<file path="config.mk">
export PLATFORM = asap7
export DESIGN_NAME = uart_tx
export DESIGN_NICKNAME = d
export VERILOG_FILES = /design/src/rtl/uart_pkg.sv /design/src/rtl/uart_tx_baud.sv /design/src/rtl/uart_tx.sv
export SDC_FILE = /design/constraint.sdc
export NUM_CORES = 1
export LEC_CHECK = 0
export BUFFER_PORTS_ARGS = -buffer_cell BUFx2_ASAP7_75t_R
export CAP_MARGIN = 5
export CORE_MARGIN = 0.5
export CORE_UTILIZATION = 30
export CORNER = TC
export DETAILED_ROUTE_END_ITERATION = 7
export GPL_ROUTABILITY_DRIVEN = 0
export GPL_TIMING_DRIVEN = 0
export MAX_ROUTING_LAYER = M5
export PLACE_DENSITY_LB_ADDON = 0.12
export SLEW_MARGIN = 10
export SYNTH_ARGS = -nofsm -noshare
export SYNTH_HDL_FRONTEND = slang
export SYNTH_HIERARCHICAL = 1
export SYNTH_MINIMUM_KEEP_SIZE = 0
export SYNTH_SLANG_ARGS = --single-unit
export TNS_END_PERCENT = 30
</file>
<file path="constraint.sdc">
# times in ps, capacitances in fF
create_clock -name clk -period 487 [get_ports clk]
set_input_delay 121.75 -clock clk [delete_from_list [all_inputs] [get_ports clk]]
set_output_delay 121.75 -clock clk [all_outputs]
set_load 3 [all_outputs]
</file>
<file path="src/rtl/uart_pkg.sv">
// uart_pkg: shared UART framing types, constants and the even-parity helper
package uart_pkg;
  localparam int WIDTH_DATABITS = 8;
  localparam logic STOP_ONE = 1'b0;
  localparam logic STOP_TWO = 1'b1;
  localparam logic PARITY_NONE = 1'b0;
  localparam logic PARITY_EVEN = 1'b1;
  typedef enum logic [2:0] {IDLE, START, DATA, PARITY, STOP} state_t;
  function automatic logic even_parity(input logic [63:0] d);
    return ^d;
  endfunction
endpackage

</file>
<file path="src/rtl/uart_tx_baud.sv">
// uart_tx_baud: bit-period counter; ports clk, rst_n, en (count), clr (zero), bit_end (last clk of a bit)
module uart_tx_baud #(
  parameter int CLKS_PER_BIT = 434
) (
  input  logic clk,
  input  logic rst_n,
  input  logic en,
  input  logic clr,
  output logic bit_end
);
  localparam int CW = (CLKS_PER_BIT > 1) ? $clog2(CLKS_PER_BIT) : 1;
  logic [CW-1:0] cnt;
  assign bit_end = en && cnt == CW'(CLKS_PER_BIT - 1);
  always_ff @(posedge clk)
    if (!rst_n || clr) cnt <= '0;
    else if (en) cnt <= bit_end ? '0 : cnt + 1'b1;
endmodule

</file>
<file path="src/rtl/uart_tx.sv">
// uart_tx: UART transmitter; byte in via valid_in/ready_in, framed serial out on tx, busy/done status
module uart_tx #(
  parameter int WIDTH_DATABITS = uart_pkg::WIDTH_DATABITS,
  parameter int CLKS_PER_BIT = 434,
  parameter int WIDTH_BITCNT = 4
) (
  input  logic                      clk,
  input  logic                      rst_n,
  input  logic                      parity_bit_config,
  input  logic                      stop_bit_config,
  input  logic [WIDTH_DATABITS-1:0] in,
  input  logic                      valid_in,
  output logic                      ready_in,
  output logic                      tx,
  output logic                      busy,
  output logic                      done
);
  import uart_pkg::*;
  state_t state, state_nxt;
  logic [WIDTH_DATABITS-1:0] shift, shift_nxt;
  logic [WIDTH_BITCNT-1:0] idx;
  logic par_q, par_bit, stop_q, stop_idx, tx_nxt, bit_end, xfer, last_data, last_stop;
  assign xfer = valid_in && ready_in;
  assign last_data = idx == WIDTH_BITCNT'(WIDTH_DATABITS - 1);
  assign last_stop = stop_idx || stop_q != STOP_TWO;
  assign busy = state != IDLE;
  uart_tx_baud #(.CLKS_PER_BIT(CLKS_PER_BIT)) u_baud (
    .clk(clk), .rst_n(rst_n), .en(busy), .clr(!busy), .bit_end(bit_end)
  );
  always_ff @(posedge clk)
    state <= !rst_n ? IDLE : state_nxt;
  always_comb begin
    state_nxt = state;
    case (state)
      IDLE:    if (xfer) state_nxt = START;
      START:   if (bit_end) state_nxt = DATA;
      DATA:    if (bit_end && last_data) state_nxt = (par_q == PARITY_EVEN) ? PARITY : STOP;
      PARITY:  if (bit_end) state_nxt = STOP;
      STOP:    if (bit_end && last_stop) state_nxt = IDLE;
      default: state_nxt = IDLE;
    endcase
  end
  // tx is computed from the next state so the line register changes on the same edge as the FSM
  always_comb begin
    shift_nxt = (state == DATA && bit_end) ? shift >> 1 : shift;
    tx_nxt = state_nxt == START ? 1'b0 :
             state_nxt == DATA ? shift_nxt[0] :
             state_nxt == PARITY ? par_bit : 1'b1;
  end
  always_ff @(posedge clk) begin
    if (!rst_n) begin
      shift <= '0;
      idx <= '0;
      par_q <= PARITY_NONE;
      par_bit <= 1'b0;
      stop_q <= STOP_ONE;
      stop_idx <= 1'b0;
      tx <= 1'b1;
      done <= 1'b0;
      ready_in <= 1'b0;
    end else begin
      shift <= xfer ? in : shift_nxt;
      idx <= xfer ? '0 : (state == DATA && bit_end) ? idx + 1'b1 : idx;
      stop_idx <= xfer ? 1'b0 : (state == STOP && bit_end) ? 1'b1 : stop_idx;
      if (xfer) begin
        par_q <= parity_bit_config;
        par_bit <= even_parity(64'(in));
        stop_q <= stop_bit_config;
      end
      tx <= tx_nxt;
      done <= state == STOP && state_nxt == IDLE;
      ready_in <= state_nxt == IDLE;
    end
  end
endmodule

</file>
* After elaboration in Yosys (flattened, before gate mapping) *
Index checks and enable logic that the tools add are counted.

cells by class
  mux-type cells = 13
  bitwise operators = 2
  reduce and logical (&&, ||, !) cells = 17
  add/sub/neg operators = 2
  eq/ne operators = 9

operator list
  kind                                                  number
  XOR reduction 64 bit                                  1
  2-to-1 mux 3 bit                                      6
  2-to-1 mux 8 bit                                      2
  case mux 3 bit (5 select lines)                       1
  equality test 3 x 2 -> 1 bit (second input constant)  4
  adder 9 x 1 -> 9 bit (second input constant)          1
  equality test 9 bit (second input constant)           1
  2-to-1 mux 9 bit                                      1
  logical AND 1 bit                                     7
  equality test 3 x 1 -> 1 bit (second input constant)  2
  zero test 3 bit                                       2
  adder 4 x 1 -> 4 bit (second input constant)          1
  equality test 4 x 3 -> 1 bit (second input constant)  1
  equality test 3 bit (second input constant)           1
  2-to-1 mux 1 bit                                      3
  nonzero test 3 bit                                    1
  zero test 1 bit                                       2
  logical OR 1 bit                                      2
  NOT 1 bit                                             2
  nonzero test 2 bit                                    1
  OR reduction 2 bit                                    1

storage, ports and cells
  output and inout bits = 4
  bits in registers = 31
  word-level logic and storage cells = 55

* Longest topological paths before layout *
  depth after elaboration = 9
  gate-level depth with buffers = 11
  depth with buffers taken out = 9

* Modules after synthesis *
The synthesis kept the hierarchy.

modules (own cells, without submodules)
  module        cells each  times used  area an instance (µm²)
  uart_tx       132         1           16.927
  uart_tx_baud  47          1           6.342

* Worst setup path before layout *
OpenSTA, ideal clock, no wires.

  path kind = reg-to-reg
  from = register state[0]
  to = register idx[2]
  required time = 466.8 ps
  cell stages (with the launch flop) = 11
  period minus slack after synthesis = 386.2 ps
  buffers on the path = 1
  data arrival time = 366.0 ps
  setup time = 20.2 ps
  slack = 100.8 ps
  path through = DFFHQNx1 > AND2x2 > NAND2x1 > AND5x1 > AND2x2 > INVx2 > OR4x1 > BUFx6f > OR3x1 > XOR2x2 > AND3x2

on the way
  longest elaborated chain between the ends = 3

ends and longest elaborated chain
  element                 RTL line            text
  start, declared         uart_tx.sv:19       state_t state, state_nxt;
  start signal, assigned  uart_tx.sv:31       state <= !rst_n ? IDLE : state_nxt;
  nonzero test 3 bit      uart_tx.sv:26       assign busy = state != IDLE;
  via busy                uart_tx.sv:15       output logic busy,
  logical AND 1 bit       uart_tx_baud.sv:13  assign bit_end = en && cnt == CW'(CLKS_PER_BIT - 1);
  via bit_end             uart_tx.sv:22       logic par_q, par_bit, stop_q, stop_idx, tx_nxt, bit_end, xfer, last_data, last_stop;
  logical AND 1 bit       uart_tx.sv:63       idx <= xfer ? '0 : (state == DATA && bit_end) ? idx + 1'b1 : idx;
  end signal, assigned    uart_tx.sv:63
  end, declared           uart_tx.sv:21       logic [WIDTH_BITCNT-1:0] idx;

The timed path passes the listed nets, and every way through them passes these cells.
A chain may end at the register's enable or synchronous reset.

* Worst setup path after layout *
  from = register state[2]
  to = register idx[2]

on the way
  longest elaborated chain between the ends = 3

ends and longest elaborated chain
  element             RTL line
  nonzero test 3 bit  uart_tx.sv:26
  logical AND 1 bit   uart_tx_baud.sv:13
  via bit_end         uart_tx.sv:22
  logical AND 1 bit   uart_tx.sv:63

The timed path passes the listed nets, and every way through them passes these cells.

==> run metrics <==
setup TNS=0 ps; Min-Delay Endpoint=u_baud/cnt[6]; Core ar.=around 76 um^2; first-pass GRT wire length=681 um; Hold Crit Depth=2; Worst-Skew Late Latency=just over 50 ps; Port Buffer Count=16; total track usage=slightly above 7%; Tcrit/Tclk final=roughly 80%; crit path max fanout=8; Clock Path Buffers=2; Routed Wire Length=between 400 and 500 um; outcome=completed; FMAX=approximately 2500 MHz; final worst path period need=400.7 ps; crit start category=flop; vias per cell=5.899; num rows=32; Reg2Reg Depth=10; # setup viols final=0; Final Hold Vio Count=0; Final ANT Viol Nets=0; synthesized flop and latch total=31; commonest non-fill, non-tap cell in the layout=DFFHQNx1; share of layout cells above drive strength 1=about two fifths; CTS tree=done; full die area=~96 um^2; hold_sp=u_baud/cnt[6]; Worst Tran Pin Value=~63 ps; die height=around 9.8 um; initial core utilization=between 30% and 40%; # DRC=0; fin area=approximately 27 um^2; post-synth top area share=between 30 and 40%; fin nets=between 200 and 250; Worst EP required=approximately 520 ps; commonest non-fill, non-tap cells in the layout=DFFHQNx1, BUFx2, INVx1; hpwl dp=around 310 um; maxcap violations=0; FF+latch area=9.040 um^2; Arr. time, crit path=about 440 ps; Die X=~9.8 um; Root Buffer Master=BUFx2; drt pass-1 iters=3; Net Count, Synth=approximately 190; Max Transition Viols Final=0; Netlist Area Pre-Place=approximately 23 um^2; DP Area=~26 um^2; Post-CTS Resized=0; Num CTS Buffers=5; post-synth top area cell=DFFHQNx1; vias in the first global route=between 1.5k and 2k; Unique masters post-synth=31; predominant post-synthesis flop cell=DFFHQNx1; RR Startpoint=state[2]; htree depth=2; area grow syn2layout=16.10%; DR vias=about 1.6k; global route overflow=0; Most Frequent Cell on Critical Path=AND2x2; ANT cells=0; worst r2r dst=idx[2]; register area share after synthesis=38.85%; Worst Hold Class=flop to flop; r2r setup slk=86 ps; Setup Buffers After CTS=0; worst-path cell chain=AND2x2 -> NAND2x1 -> AND5x1 -> AND2x2 -> INVx2 -> OR4x1 -> BUFx6f -> OR3x1 -> XOR2x2 -> AND3x2; Peak VDD IR=1.178 mV; Layout Skew=5.092 ps; RSZ-0062 raised after global routing=no; Rel. slew slack=a little over 80%; CP max stage delay=between 60 and 70 ps; Yosys warnings=33; clk slew on worst S/H paths=30 ps; Syn Inst Count=about 180; Avg Inst Size Synth=roughly 0.13 um^2; Async SR Flop Fraction=0%; pin count of the biggest net entering global routing=11; filler instances=roughly 380; # IOs=17; drt wl/cell=around 1.5 um; Initial DRC Count=25; CP endpoint kind=flop; Crit-path slowest cell=DFFHQNx1; P_leak=about 24 nW; CP Class=flop to flop; # hold bufs at CTS=0; synth top area cells=DFFHQNx1, AND3x1, XNOR2x2; area of the multi-input gates=about 13 um^2; pwr/cell area=5600 nW/um^2; Num Clock Sinks=31
[per-layer routing]
layer  track usage [%]  wire length [um]  vias up
M7                   -                 0        -
M3               10.78               192       38
M4               1.932                16       10
M2               12.80               183      871
M5               1.659                 9        0
M6                   -                 0        0
M1                   -                 -      656
[metrics by stage]
stage / std cells / hold WS [ps] / setup slack, ps / utilization, % / power [mW]
global placement: 259 / 68.03 / 91.79 / 34.80 / 0.1062
finish: 267 / 68.00 / 86.31 / 35.74 / 0.1513
global route: 267 / 70.29 / 74.37 / 35.74 / 0.1563
detailed placement: 259 / 68.50 / 91.09 / 34.80 / 0.1064
CTS: 267 / 68.04 / 87.65 / 35.74 / 0.1527
floorplan: 179 / 65.55 / 100.8 / - / 0.1011
[critical path, delay by kind of cell, from the launching register on]
family	cells	cell delay, ps
buffers and inverters	2	37
DFF	1	66
and+or+nand+nor	7	244
xor gates and xnor gates	1	36
[how the worst max path moves through the flow]
stage / slack, ps / to / start / depth (start not counted)
6_report: 86 / idx[2] / state[2] / 10
5_1_grt: 74 / idx[2] / state[2] / 10
4_1_cts: 88 / idx[2] / state[2] / 10
3_5_place_dp: 91 / idx[2] / state[2] / 10
3_3_place_gp: 92 / idx[2] / state[2] / 10
2_1_floorplan: 101 / idx[2] / state[0] / 10
[Yosys cell counts, types with 4 or more instances]
library cell	instances
DFFHQNx1	31
INVx1	22
AND3x1	21
NAND2x1	12
AND2x2	10
OA21x2	9
XNOR2x2	9
OA211x2	8
NOR2x1	6
AO21x1	5
OAI21x1	5
AND4x1	4
AOI21x1	4
BUFx2	4
XOR2x2	4
[final cells by class]
cell class,count,share of cell area (%)
inverters,23,3.778
well taps,64,6.908
repair buffers,16,4.317
multi-input cells,119,46.74
clock buffers,8,2.644
plain buffers,6,2.159
flip-flops and latches,31,33.46
[registers in the layout (all words and copies together), names as in the netlist, 3 cells and up]
signal	flops
idx	4
shift	8
state	3
u_baud/cnt	9
[kinds of logic (layout without fill, tap and decap cells)]
group | count (synthesis) | in the layout | synth area share (%)
xor gates and xnor gates | 14 | 14 | 9.712
DFF | 31 | 31 | 38.85
and+or+nand+nor | 69 | 69 | 27.63
AOI/OAI and AO/OA | 36 | 36 | 16.92
buffers and inverters | 29 | 53 | 6.892
[power by group]
group	internal [mW]	switching (mW)	total [mW]	leakage (nW)
clock	0.0230	0.0254	0.0484	0.784
sequential	0.0781	0.00133	0.0794	6.84
combinational	0.0120	0.0115	0.0235	16.5
total	0.113	0.0382	0.151	24.1
No activity file was read; power rests on OpenSTA's default activity.
